File: src/rtl/apb_mux_pkg.sv
// Shared definitions for the APB slave mux: FSM state encoding, default address window, slot constants.
package apb_mux_pkg;

  typedef enum logic [1:0] {
    IDLE   = 2'd0,
    ACCESS = 2'd1,
    ERR    = 2'd2
  } mux_state_e;

  localparam int unsigned SLOT_W          = 4;
  localparam logic [15:0] DEFAULT_BASE_HI = 16'h2000;
  localparam logic [3:0]  SLOT_UART       = 4'd0;

endpackage

File: src/rtl/apb_slave_mux_if.sv
// Bundles the bridge-side APB bus and the fanned-out slave-side bus of the APB slave mux.
interface apb_slave_mux_if #(
  parameter int unsigned N_SLV  = 4,
  parameter int unsigned DATA_W = 32,
  parameter int unsigned ADDR_W = 32,
  parameter int unsigned STRB_W = 2
);
  logic [ADDR_W-1:0]       PADDR;
  logic [DATA_W-1:0]       PWDATA;
  logic [STRB_W-1:0]       PSTRB;
  logic                    PSEL;
  logic                    PENABLE;
  logic                    PWRITE;
  logic [DATA_W-1:0]       PRDATA;
  logic                    PREADY;
  logic                    PSLVERR;
  logic [N_SLV-1:0]        SLV_PSEL;
  logic                    SLVENABLE;
  logic                    SLVWRITE;
  logic [ADDR_W-1:0]       SLVADDR;
  logic [DATA_W-1:0]       SLVWDATA;
  logic [STRB_W-1:0]       SLVSTRB;
  logic [N_SLV*DATA_W-1:0] SLV_PRDATA;
  logic [N_SLV-1:0]        SLV_PREADY;
  logic [N_SLV-1:0]        SLV_PSLVERR;

  // The master side is the environment: bridge requests plus the peripherals' responses.
  modport master (
    output PADDR, PWDATA, PSTRB, PSEL, PENABLE, PWRITE,
    output SLV_PRDATA, SLV_PREADY, SLV_PSLVERR,
    input  PRDATA, PREADY, PSLVERR,
    input  SLV_PSEL, SLVENABLE, SLVWRITE, SLVADDR, SLVWDATA, SLVSTRB
  );

  modport slave (
    input  PADDR, PWDATA, PSTRB, PSEL, PENABLE, PWRITE,
    input  SLV_PRDATA, SLV_PREADY, SLV_PSLVERR,
    output PRDATA, PREADY, PSLVERR,
    output SLV_PSEL, SLVENABLE, SLVWRITE, SLVADDR, SLVWDATA, SLVSTRB
  );

endinterface

File: src/rtl/apb_addr_dec.sv
// Combinational APB address decoder: PADDR -> {hit, slot} for a 64 KiB window split into 16 slots.
module apb_addr_dec
  import apb_mux_pkg::*;
#(
  parameter int unsigned ADDR_W   = 32,
  parameter int unsigned N_SLV    = 4,
  parameter int unsigned BASE_HI  = 32'(DEFAULT_BASE_HI),
  parameter int unsigned SLOT_LSB = 8
) (
  input  logic [ADDR_W-1:0] paddr_i,
  output logic              hit_o,
  output logic [SLOT_W-1:0] slot_o
);

  logic unusedAddr;

  assign slot_o = paddr_i[SLOT_LSB +: SLOT_W];

  // Slots at or above N_SLV fall inside the window but have no peripheral behind them.
  assign hit_o = (paddr_i[ADDR_W-1:16] == (ADDR_W-16)'(BASE_HI)) &&
                 ({1'b0, slot_o} < (SLOT_W+1)'(N_SLV));

  assign unusedAddr = ^{paddr_i[15:SLOT_LSB+SLOT_W], paddr_i[SLOT_LSB-1:0]};

endmodule

File: src/rtl/apb_slave_mux.sv
// APB decoder / response mux between the bridge and N_SLV peripherals; unmapped or hung accesses get an error.
// Build option: define APB_MUX_TIMEOUT_EN to enable the access-phase watchdog (TIMEOUT_CYC cycles).
module apb_slave_mux
  import apb_mux_pkg::*;
#(
`ifdef APB_MUX_TIMEOUT_EN
  parameter int unsigned TIMEOUT_CYC = 16,
`endif
  parameter int unsigned N_SLV    = 4,
  parameter int unsigned DATA_W   = 32,
  parameter int unsigned ADDR_W   = 32,
  parameter int unsigned STRB_W   = 2,
  parameter int unsigned BASE_HI  = 32'(DEFAULT_BASE_HI),
  parameter int unsigned SLOT_LSB = 8
) (
  input logic            clk,
  input logic            rst,
  apb_slave_mux_if.slave bus
);

  mux_state_e        state_q, state_d;
  logic [SLOT_W-1:0] sel_q, sel_d;
  logic              decHit;
  logic [SLOT_W-1:0] decSlot;
  logic              selRdy, selErr;
  logic [DATA_W-1:0] selData, rspData;
  logic [N_SLV-1:0]  slvPsel;
  logic              slvEnable, pready, pslverr, wdgExpired;

  apb_addr_dec #(
    .ADDR_W  (ADDR_W),
    .N_SLV   (N_SLV),
    .BASE_HI (BASE_HI),
    .SLOT_LSB(SLOT_LSB)
  ) u_dec (
    .paddr_i(bus.PADDR),
    .hit_o  (decHit),
    .slot_o (decSlot)
  );

  always_comb begin
    selRdy  = 1'b0;
    selErr  = 1'b0;
    selData = '0;
    for (int i = 0; i < int'(N_SLV); i++) begin
      if (sel_q == SLOT_W'(i)) begin
        selRdy  = bus.SLV_PREADY[i];
        selErr  = bus.SLV_PSLVERR[i];
        selData = bus.SLV_PRDATA[i*DATA_W +: DATA_W];
      end
    end
  end

`ifdef APB_MUX_TIMEOUT_EN
  localparam int unsigned WDG_W = $clog2(TIMEOUT_CYC + 1);
  logic [WDG_W-1:0] wait_cnt_q;

  assign wdgExpired = (wait_cnt_q == WDG_W'(TIMEOUT_CYC - 1));

  // Counts unanswered access cycles; cleared whenever the transfer leaves ACCESS.
  always_ff @(posedge clk) begin
    if (rst) begin
      wait_cnt_q <= '0;
    end else if (state_q == ACCESS && state_d == ACCESS && bus.PENABLE && !selRdy) begin
      if (wait_cnt_q != '1) wait_cnt_q <= wait_cnt_q + 1'b1;
    end else if (state_d != ACCESS) begin
      wait_cnt_q <= '0;
    end
  end
`else
  assign wdgExpired = 1'b0;
`endif

  always_comb begin
    state_d   = state_q;
    sel_d     = sel_q;
    slvPsel   = '0;
    slvEnable = 1'b0;
    pready    = 1'b0;
    pslverr   = 1'b0;
    rspData   = '0;
    unique case (state_q)
      IDLE: begin
        if (bus.PSEL && !bus.PENABLE) begin
          if (decHit) begin
            for (int i = 0; i < int'(N_SLV); i++) slvPsel[i] = (decSlot == SLOT_W'(i));
            sel_d   = decSlot;
            state_d = ACCESS;
          end else begin
            state_d = ERR;
          end
        end
      end
      ACCESS: begin
        if (!bus.PSEL) begin
          state_d = IDLE;
        end else begin
          for (int i = 0; i < int'(N_SLV); i++) slvPsel[i] = (sel_q == SLOT_W'(i));
          slvEnable = bus.PENABLE;
          // A slave answering in the expiry cycle takes precedence over the watchdog.
          if (bus.PENABLE && selRdy) begin
            pready  = 1'b1;
            pslverr = selErr;
            rspData = selData;
            state_d = IDLE;
          end else if (bus.PENABLE && wdgExpired) begin
            pready  = 1'b1;
            pslverr = 1'b1;
            state_d = IDLE;
          end
        end
      end
      ERR: begin
        if (!bus.PSEL) begin
          state_d = IDLE;
        end else if (bus.PENABLE) begin
          pready  = 1'b1;
          pslverr = 1'b1;
          state_d = IDLE;
        end
      end
      default: state_d = IDLE;
    endcase
  end

  always_ff @(posedge clk) begin
    if (rst) begin
      state_q <= IDLE;
      sel_q   <= SLOT_UART;
    end else begin
      state_q <= state_d;
      sel_q   <= sel_d;
    end
  end

  assign bus.SLV_PSEL  = slvPsel;
  assign bus.SLVENABLE = slvEnable;
  assign bus.PREADY    = pready;
  assign bus.PSLVERR   = pslverr;
  assign bus.PRDATA    = (pready && !bus.PWRITE) ? rspData : '0;
  assign bus.SLVWRITE  = bus.PSEL ? bus.PWRITE : 1'b0;
  assign bus.SLVADDR   = bus.PSEL ? bus.PADDR  : '0;
  assign bus.SLVWDATA  = bus.PSEL ? bus.PWDATA : '0;
  assign bus.SLVSTRB   = bus.PSEL ? bus.PSTRB  : '0;

endmodule

File: src/flat_wrapper.sv
// flat-port wrapper written by rule: the top's interface ports become plain ports
module apb_slave_mux_flat import apb_mux_pkg::*;
#(

  parameter int unsigned N_SLV    = 4,
  parameter int unsigned DATA_W   = 32,
  parameter int unsigned ADDR_W   = 32,
  parameter int unsigned STRB_W   = 2,
  parameter int unsigned BASE_HI  = 32'(DEFAULT_BASE_HI),
  parameter int unsigned SLOT_LSB = 8
)
  (clk, rst, bus_PADDR, bus_PWDATA, bus_PSTRB, bus_PSEL, bus_PENABLE, bus_PWRITE, bus_SLV_PRDATA, bus_SLV_PREADY, bus_SLV_PSLVERR, bus_PRDATA, bus_PREADY, bus_PSLVERR, bus_SLV_PSEL, bus_SLVENABLE, bus_SLVWRITE, bus_SLVADDR, bus_SLVWDATA, bus_SLVSTRB);
  apb_slave_mux_if #(.N_SLV(N_SLV), .DATA_W(DATA_W), .ADDR_W(ADDR_W), .STRB_W(STRB_W)) bus_i ();
  input logic clk;
  input logic rst;
  input wire logic [$bits(bus_i.PADDR)-1:0] bus_PADDR;
  input wire logic [$bits(bus_i.PWDATA)-1:0] bus_PWDATA;
  input wire logic [$bits(bus_i.PSTRB)-1:0] bus_PSTRB;
  input wire logic [$bits(bus_i.PSEL)-1:0] bus_PSEL;
  input wire logic [$bits(bus_i.PENABLE)-1:0] bus_PENABLE;
  input wire logic [$bits(bus_i.PWRITE)-1:0] bus_PWRITE;
  input wire logic [$bits(bus_i.SLV_PRDATA)-1:0] bus_SLV_PRDATA;
  input wire logic [$bits(bus_i.SLV_PREADY)-1:0] bus_SLV_PREADY;
  input wire logic [$bits(bus_i.SLV_PSLVERR)-1:0] bus_SLV_PSLVERR;
  output wire logic [$bits(bus_i.PRDATA)-1:0] bus_PRDATA;
  output wire logic [$bits(bus_i.PREADY)-1:0] bus_PREADY;
  output wire logic [$bits(bus_i.PSLVERR)-1:0] bus_PSLVERR;
  output wire logic [$bits(bus_i.SLV_PSEL)-1:0] bus_SLV_PSEL;
  output wire logic [$bits(bus_i.SLVENABLE)-1:0] bus_SLVENABLE;
  output wire logic [$bits(bus_i.SLVWRITE)-1:0] bus_SLVWRITE;
  output wire logic [$bits(bus_i.SLVADDR)-1:0] bus_SLVADDR;
  output wire logic [$bits(bus_i.SLVWDATA)-1:0] bus_SLVWDATA;
  output wire logic [$bits(bus_i.SLVSTRB)-1:0] bus_SLVSTRB;
  assign bus_i.PADDR = bus_PADDR;
  assign bus_i.PWDATA = bus_PWDATA;
  assign bus_i.PSTRB = bus_PSTRB;
  assign bus_i.PSEL = bus_PSEL;
  assign bus_i.PENABLE = bus_PENABLE;
  assign bus_i.PWRITE = bus_PWRITE;
  assign bus_i.SLV_PRDATA = bus_SLV_PRDATA;
  assign bus_i.SLV_PREADY = bus_SLV_PREADY;
  assign bus_i.SLV_PSLVERR = bus_SLV_PSLVERR;
  assign bus_PRDATA = bus_i.PRDATA;
  assign bus_PREADY = bus_i.PREADY;
  assign bus_PSLVERR = bus_i.PSLVERR;
  assign bus_SLV_PSEL = bus_i.SLV_PSEL;
  assign bus_SLVENABLE = bus_i.SLVENABLE;
  assign bus_SLVWRITE = bus_i.SLVWRITE;
  assign bus_SLVADDR = bus_i.SLVADDR;
  assign bus_SLVWDATA = bus_i.SLVWDATA;
  assign bus_SLVSTRB = bus_i.SLVSTRB;
  apb_slave_mux #(.N_SLV(N_SLV), .DATA_W(DATA_W), .ADDR_W(ADDR_W), .STRB_W(STRB_W), .BASE_HI(BASE_HI), .SLOT_LSB(SLOT_LSB)) u_core (.clk(clk), .rst(rst), .bus(bus_i));
endmodule
File: config.mk
export PLATFORM = asap7
export DESIGN_NAME = apb_slave_mux_flat
export DESIGN_NICKNAME = d
export VERILOG_FILES = /design/src/rtl/apb_mux_pkg.sv /design/src/rtl/apb_slave_mux_if.sv /design/src/rtl/apb_addr_dec.sv /design/src/rtl/apb_slave_mux.sv /design/src/flat_wrapper.sv
export SDC_FILE = /design/constraint.sdc
export NUM_CORES = 1
export LEC_CHECK = 0
export BUFFER_PORTS_ARGS = -buffer_cell BUFx4_ASAP7_75t_R
export CAP_MARGIN = 0
export CORE_ASPECT_RATIO = 0.75
export CORE_MARGIN = 1.2
export CORE_UTILIZATION = 30
export CORNER = TC
export CTS_CLUSTER_DIAMETER = 10
export DETAILED_ROUTE_END_ITERATION = 10
export GPL_ROUTABILITY_DRIVEN = 0
export PLACE_DENSITY = 0.8
export SLEW_MARGIN = 20
export SYNTH_ARGS = -nofsm -noshare
export SYNTH_HDL_FRONTEND = slang
export SYNTH_SLANG_ARGS = --single-unit
export TNS_END_PERCENT = 5
File: constraint.sdc
# times in ps, capacitances in fF
create_clock -name clk -period 280 [get_ports clk]
set_input_delay 56 -clock clk [delete_from_list [all_inputs] [get_ports clk]]
set_output_delay 56 -clock clk [all_outputs]
set_load 3 [all_outputs]
# Yosys cells after proc, flatten, opt, wreduce, memory -nomap -nowiden
# Index checks and enable logic that the tools add are counted.
dict set report op_classes {
  eq_ne 12
  n_mux 41
  magnitude_cmp 1
  reduce_logical 11
}
# op count
set op_table {}
lappend op_table {{32-bit 2-to-1 mux} 10}
lappend op_table {{1-bit 2-to-1 mux} 17}
lappend op_table {{16-bit by 14-bit == test with 1-bit output (second input constant)} 1}
lappend op_table {{4-bit by 2-bit == test with 1-bit output (second input constant)} 4}
lappend op_table {{2-bit 2-to-1 mux} 7}
lappend op_table {{4-bit 2-to-1 mux} 3}
lappend op_table {{4-bit by 1-bit == test with 1-bit output (second input constant)} 2}
lappend op_table {{4-bit zero test} 2}
lappend op_table {{4-bit one-hot mux with 2 select lines} 1}
lappend op_table {{2-bit one-hot mux with 3 select lines} 1}
lappend op_table {{3-bit AND reduction} 2}
lappend op_table {{1-bit logical AND} 4}
lappend op_table {{4-bit by 3-bit < comparator with 1-bit output (second input constant)} 1}
lappend op_table {{1-bit one-hot mux with 2 select lines} 2}
lappend op_table {{3-bit by 2-bit != test with 1-bit output (second input constant)} 1}
lappend op_table {{3-bit != test (second input constant)} 1}
lappend op_table {{2-bit by 1-bit == test with 1-bit output (second input constant)} 1}
lappend op_table {{2-bit == test (second input constant)} 1}
lappend op_table {{1-bit zero test} 2}
lappend op_table {{2-bit zero test} 1}
lappend op_table {{2-bit by 1-bit != test with 1-bit output (second input constant)} 1}
dict set report totals {
  output_inout_bits 106
  inputBits 207
  reg_bits 6
}

# Depth between registers and ports, before layout
# Gate-level depths: netlist of the first run.
dict set report logic_depth {
  word_depth 11
  mapped_depth 7
  mapped_depth_nobuf 5
}

# Cells and area by module
# A second synthesis of the first run with hierarchy kept.
dict set report hier_totals {
  hier_cells 295
  area_unflattened_um2 30.326
}
# module area_per_inst_um2 cells_per_inst instances seq_area_each_um2
set by_module_without_submodules {}
lappend by_module_without_submodules {apb_slave_mux 29.320 284 1 1.750}
lappend by_module_without_submodules {apb_addr_dec 1.006 11 1 0.000}

# Least setup slack after synthesis of the first run
# OpenSTA, ideal clock, no wires.
dict set report synth_path {
  kind {register to output}
  startpoint {reg u_core.sel_q[0]}
  endpoint {out bus_PRDATA[18]}
  arrival_time_ps 258.4
  stages_incl_launch_ff 8
  setup_slack_ps -34.4
  path_buffers 2
  cell_sequence {DFFHQNx1 BUFx3 INVx1 AND4x1 AND2x2 BUFx2 AO222x2 AND2x2}
}
dict set report synth_between {
  elab_chain_cells 11
  word_cells_on_any_way 21
  cone_classes {eq/ne (3); mux (15); reduce/logical (3)}
}
# item line
set synth_rtl {}
lappend synth_rtl {{start, declared} apb_slave_mux.sv:22} ;# logic [SLOT_W-1:0] sel_q, sel_d;
lappend synth_rtl {{start signal, assigned} apb_slave_mux.sv:132} ;# sel_q <= sel_d;
lappend synth_rtl {{4-bit zero test} apb_slave_mux.sv:46} ;# if (sel_q == SLOT_W'(i)) begin
lappend synth_rtl {{1-bit 2-to-1 mux (4 in series)} apb_slave_mux.sv:46}
lappend synth_rtl {{1-bit logical AND} apb_slave_mux.sv:101} ;# if (bus.PENABLE && selRdy) begin
lappend synth_rtl {{1-bit 2-to-1 mux} apb_slave_mux.sv:101}
lappend synth_rtl {{1-bit 2-to-1 mux} apb_slave_mux.sv:95} ;# if (!bus.PSEL) begin
lappend synth_rtl {{1-bit one-hot mux with 2 select lines} apb_slave_mux.sv:82} ;# unique case (state_q)
lappend synth_rtl {{1-bit logical AND} apb_slave_mux.sv:140} ;# assign bus.PRDATA = (pready && !bus.PWRITE) ? rspData : '0;
lappend synth_rtl {{32-bit 2-to-1 mux *} apb_slave_mux.sv:140}
lappend synth_rtl {{end, declared} flat_wrapper.sv:25} ;# output wire logic [$bits(bus_i.PRDATA)-1:0] bus_PRDATA;
# Every way passes the cells marked *; elsewhere a longest branch is shown, timed or not.

# Final worst setup path of the first run
dict set report layout_path {
  startpoint {reg u_core.sel_q[0]}
  endpoint {out bus_PRDATA[27]}
}
# The elaborated chain is that of the path after synthesis.

==> results of run 1 <==
==> critical path, stage by stage, from the launching register on <==
cell and delay, ps:
DFFHQNx1 71, INVx2 24, AND3x4 36, BUFx6f 20, AO32x1 31, AO222x2 42
AND2x2 21, BUFx6f 18
==> worst max path at each step <==
stage / from / end / slack (ps) / depth (start not counted)
6_report: u_core.sel_q[0] / bus_PRDATA[27] / -88 / 7
5_1_grt: u_core.sel_q[0] / bus_PRDATA[11] / -93 / 7
4_1_cts: u_core.sel_q[0] / bus_PRDATA[27] / -86 / 7
3_5_place_dp: bus_PADDR[31] / bus_SLV_PSEL[3] / -50 / 7
3_3_place_gp: bus_PADDR[31] / bus_SLV_PSEL[0] / -48 / 7
2_1_floorplan: bus_PADDR[31] / bus_SLV_PSEL[0] / -19 / 6
==> metrics by stage <==
| stage | power (W) | instance area, um^2 | TNS [ps] | cells |
|---|---|---|---|---|
| floorplan | 0.00007167 | 27.35 | -503.0 | 260 |
| global route | 0.0002153 | 64.90 | -3151 | 645 |
| detailed placement | 0.0001803 | 62.21 | -1531 | 639 |
| CTS | 0.0002095 | 64.68 | -2799 | 643 |
| global placement | 0.0001792 | 62.21 | -1468 | 639 |
| finish | 0.0002096 | 64.90 | -2883 | 645 |
==> layout make-up <==
| cell class | instances | area (um^2) | share of cell area, % |
|---|---|---|---|
| Timing Repair Buffer | 351 | 37.41 | 57.65 |
| Multi-Input combinational cell | 213 | 23.09 | 35.59 |
| Sequential cell | 6 | 1.750 | 2.696 |
| Tap cell | 58 | 1.691 | 2.606 |
| Inverter | 14 | 0.6415 | 0.9885 |
| Clock buffer | 3 | 0.3062 | 0.4718 |
==> registers in the layout (all words and copies together), names as in the netlist <==
signal / count
u_core.sel_q: 4
u_core.state_q: 2
==> cell usage in the layout, fill, tap and decap left out, types with 2 or more instances in the layout <==
master / count
AND3x2: 3
BUFx3: 31
AO21x1: 3
INVx1: 12
BUFx4f: 3
OR3x1: 4
DFFHQNx1: 6
INVx2: 2
OA21x2: 15
OR2x2: 2
AND2x2: 92
AO22x1: 23
BUFx6f: 42
OR4x1: 5
AO222x2: 19
OA211x2: 3
BUFx4: 277
AND3x1: 2
AOI21x1: 2
AO32x1: 29
AND4x1: 3
==> layer usage <==
metal	part of all wire (%)	wire length (um)
M5	13	220
M2	27	471
M4	21	357
M6	0	0
M7	0	0
M3	39	673
==> where the power goes <==
part | internal [W] | switching (W) | leakage [nW] | total [W]
Clock | 0.0000191 | 0.00000980 | 0.358 | 0.0000289
Sequential | 0.0000258 | 0.0000000994 | 1.32 | 0.0000259
Combinational | 0.000108 | 0.0000463 | 82.5 | 0.000155
==> synth_stat cells (2+ instances only) <==
cell type,number
AND2x2,93
AND3x1,5
AND4x1,4
AO21x1,3
AO222x2,19
AO22x1,23
AO32x1,29
AOI21x1,2
BUFx2,24
BUFx3,3
DFFHQNx1,6
INVx1,14
OA211x2,3
OA21x2,15
OR2x2,2
OR3x1,4
OR4x1,5
==> cells by family after synthesis <==
kind of cell,Yosys count
AND/OR/NAND/NOR,118
AO/OA/AOI/OAI,95
buffers and inverters,41
flip-flops,6
==> timing repair <==
item                                    in CTS  in global routing
setup buffers                                0                  2
gates cloned                                 1                  0
endpoints found under the setup margin      38                 39
pin swaps                                   11                  5
gates resized for setup                     85                  2
==> out/qor.yml, run 1 <==
run_status: "complete, but fails checks"
failed_checks: "setup timing"
cp-end-kind: "output port"
syn_avg_cell_area_um2: 0.1046
cts_tree: "built"
ff2ff_path_depth: 6
drt_pass1_iterations: 4
postSynth.asyncResetShare_pct: 0
die_x_um: 13.39
rsz0062_at_grt: "yes"
holdPathStages: 2
drv_cap: 0
fin_util_pct: 75.98
globalRouteOverflowTotal: 0
rows: 29
fp.dieArea_um2: 142.6
die_h_um: 10.65
r2r_setup_slack_ps: 40
busiest_layer: "M3"
cts_max_level: 1
synth_fa_ha_area_share_pct: 0
detailedPlace.worstSlack_ps: -50.40
min_path_type: "in2reg"
worst_pin_slew_ps: 84.98
syn_inst: 260
reg2reg_from: "u_core.state_q[1]"
grt_use_total_pct: 14.03
start_util_pct: 31.84
finalCritPeriodShare_pct: 131.4
fp.coreArea_um2: 85.41
crit_type: "reg2out"
wl_um: 1723
fill_cells: 474
r2r-end: "u_core.sel_q[0]"
drc: 0
leakage_nw: 84.22
yosys_warnings: 1
setup_viol: 38
maxSlewViolCount: 0
gr-usage-m4_pct: 12.88
yosysTopAreaCellShare_pct: 29.92
clock_sinks: 6
synthesis.area_um2: 27.19
viasPerCell: 6.874
critPathRequiredTime_ps: 224
finalHoldViolCount: 0
clk_pin_slew_worst_paths_ps: 12
ys.flop_type: "DFFHQNx1"
ios: 313
dpl.hpwl_um: 1513
holdPathEnd: "u_core.sel_q[1]"
synth-xor-area-share_pct: 0
ys_seq_area_share_pct: 6.434
vdd.ir_drop.worst_mv: 2.445
syn-num-nets: 467
p_per_area_nw_per_um2: 3229
fmax_ghz: 2.719
io_buffers: 312
cts_buffer_depth: 2
cp.arrival_ps: 312
cts_hold_buf: 0
wl_per_cell_um: 2.671
numCtsBuffers: 3
slew_headroom_pct: 73.44
holdWs_ps: 28.04
grt_start_max_net_pins: 41
synth-simple-area-share_pct: 38.98
use_m2_pct: 23.62
yosysTopAreaCell: "AND2x2"
drt_iter0_markers: 82
skew_ps: 1.293
synth_comb_area_leader: "compound AO/OA/AOI/OAI gates"
ant_nets: 0
clkLatencyLatePin_ps: 46
crit_path_max_fanout: 7
area_delta_synth_final_pct: 138.7
hold_start: "rst"
grt_first_pass_wirelength_um: 2482
grt_pass1_vias: 4403
drive_above_1_share_pct: 84.16
m3_usage_pct: 23.90
fin_ws_ps: -87.81
ys_top_cells_by_area: "AND2x2, AO32x1, AO222x2"
synth-compound-area-share_pct: 44.93
ys_ff_latch: 6
synth.distinct_cells: 23
fin_crit_ps: 367.8
cts-root-buf: "BUFx4"
num_vias: 4434
fin_nets: 796
diodes: 0
cp-start-kind: "register"
(Power assumes the default switching activity.)
==> inputs of run 2 (changes only) <==
Settings changed: CORE_UTILIZATION 30 to 33, PLACE_DENSITY 0.8 to 0.84.
Clock period 280 ps to 360 ps, I/O delays scaled along.
==> out/qor.yml, run 2 (synthesis results as in run 1) <==
run_status: "complete, but fails checks"
failed_checks: "setup timing"
fin_nets: 785
fin_ws_ps: -11.51
min_path_type: "in2reg"
setup_viol: 33
clock_sinks: 6
cts_tree: "built"
die_h_um: 10.26
drive_above_1_share_pct: 83.51
p_switching_w: 0.00004202
cts_hold_buf: 0
intPower_w: 0.0001116
ios: 313
final_cell_area_um2: 62.55
start_util_pct: 34.51
grt_pass1_vias: 4359
switching_share_pct: 27.33
p_per_area_nw_per_um2: 2458
hold_start: "rst"
fin_crit_ps: 371.5
fin_tns_setup_ps: -280.2
pwr-share-clk_pct: 10.0
diodes: 0
numCtsBuffers: 3
fp.coreArea_um2: 78.79
p_comb_share_pct: 76.9
ff2ff_path_depth: 6
grt_first_pass_wirelength_um: 2344
r2r_setup_slack_ps: 126
drt_pass1_iterations: 6
cts_buffer_depth: 2
final_cell_mix: "BUFx4, AND2x2, AO32x1, AO22x1, BUFx3"
wl_per_cell_um: 2.530
largest_register: "u_core.sel_q"
finalHoldViolCount: 0
num_vias: 4343
drv_cap: 0
slowest_stage: "DFFHQNx2"
drc: 0
rsz0062_at_grt: "yes"
maxSlewViolCount: 0
grt_use_total_pct: 13.97
r2r-end: "u_core.state_q[0]"
crit_type: "reg2out"
cp-start-kind: "register"
cpPeakStageDelay_ps: 70
area_delta_synth_final_pct: 130.0
grt_start_max_net_pins: 58
io_buffers: 312
rows: 28
die_x_um: 12.88
cts_max_level: 1
crit_path_max_fanout: 17
globalRouteOverflowTotal: 0
finalCritPeriodShare_pct: 103.2
placed_cell_area_um2: 60.61
worst_pin_slew_ps: 117.1
skew_ps: 1.682
clk_pin_slew_worst_paths_ps: 13
final_common_cell: "BUFx4"
fill_cells: 427
slew_headroom_pct: 63.41
p_seq_share_pct: 13.1
largest_reg_flops: 4
fp.dieArea_um2: 132.2
critPathRequiredTime_ps: 288
vdd.ir_drop.worst_mv: 1.253
clkLatencyLatePin_ps: 36
cp.arrival_ps: 300
holdPathEnd: "u_core.sel_q[1]"
cts-root-buf: "BUFx2"
drt_iter0_markers: 128
viasPerCell: 6.872
reg.largest.list: "u_core.sel_q: 4 flops, u_core.state_q: 2 flops"
dpl.hpwl_um: 1400
leakage_nw: 77.85
holdPathStages: 2
ant_nets: 0
reg2reg_from: "u_core.sel_q[0]"
worstPathCellList: "INVx3 -> AND3x2 -> BUFx6f -> AO32x1 -> AO222x2 -> AND2x2 -> BUFx4"
cp-end-kind: "output port"
fmax_ghz: 2.692
wl_um: 1599
-- run 2: critical path, delay by kind of cell, from the launching register on --
family | cells | cell delay (ps)
AOI/OAI and AO/OA | 2 | 74
and+or+nand+nor | 2 | 46
buffers and inverters | 3 | 71
DFF | 1 | 70
-- run 2: routing by layer --
layer	vias to the layer above	global-route usage (%)	routed length, um
M1	1642	-	-
M2	2059	26.01	481
M3	465	22.50	602
M4	177	10.82	309
M5	0	10.63	205
M6	0	0	0
M7	-	0	0
-- run 2: worst max-delay path by stage --
stage / cells past startpoint / endpoint / from / slack, ps
after floorplan: 6 / bus_SLV_PSEL[0] / bus_PADDR[31] / 18
after global placement: 7 / bus_SLV_PSEL[2] / bus_PADDR[31] / -6
after detailed placement: 7 / bus_SLV_PSEL[3] / bus_PADDR[31] / -8
after CTS: 7 / bus_PRDATA[27] / u_core.sel_q[0] / -9
after global routing: 7 / bus_PRDATA[15] / u_core.sel_q[0] / -19
final: 7 / bus_PRDATA[27] / u_core.sel_q[0] / -12
-- run 2: per-stage QoR --
step | setup WS (ps) | hold slack [ps] | util [%] | std cells | power, W
2_1_floorplan | 18.44 | 61.17 | - | 260 | 0.00005568
3_3_place_gp | -6.227 | 63.92 | 76.92 | 622 | 0.0001376
3_5_place_dp | -7.591 | 64.39 | 76.92 | 622 | 0.0001386
4_1_cts | -9.325 | 50.96 | 78.96 | 631 | 0.0001542
5_1_grt | -19.37 | 49.10 | 79.39 | 632 | 0.0001592
6_report | -11.51 | 51.10 | 79.39 | 632 | 0.0001537
-- run 2: layout make-up --
type	instances	area, um^2	area share (%)
tap	56	1.633	2.611
sequential	6	1.764	2.821
timing repair buffer	340	35.21	56.29
clock buffer	3	0.2187	0.3497
inverter	14	0.6561	1.049
multi-input combinational	213	23.07	36.88
-- run 2: power groups by stage --
stage | clock, W | sequential [W] | combinational, W
6_report | 0.0000154 | 0.0000201 | 0.000118
5_1_grt | 0.0000169 | 0.0000201 | 0.000122
3_3_place_gp | 0 | 0.0000206 | 0.000117
3_5_place_dp | 0 | 0.0000206 | 0.000118
2_1_floorplan | 0 | 0.0000206 | 0.0000351
4_1_cts | 0.0000156 | 0.0000201 | 0.000118
-- run 2: what timing repair did --
action                     CTS  global route
setup buffers                5             1
setup endpoints to repair   37            37
pin swaps                    3             2
cloned                       1             0
gates resized for setup     37             9
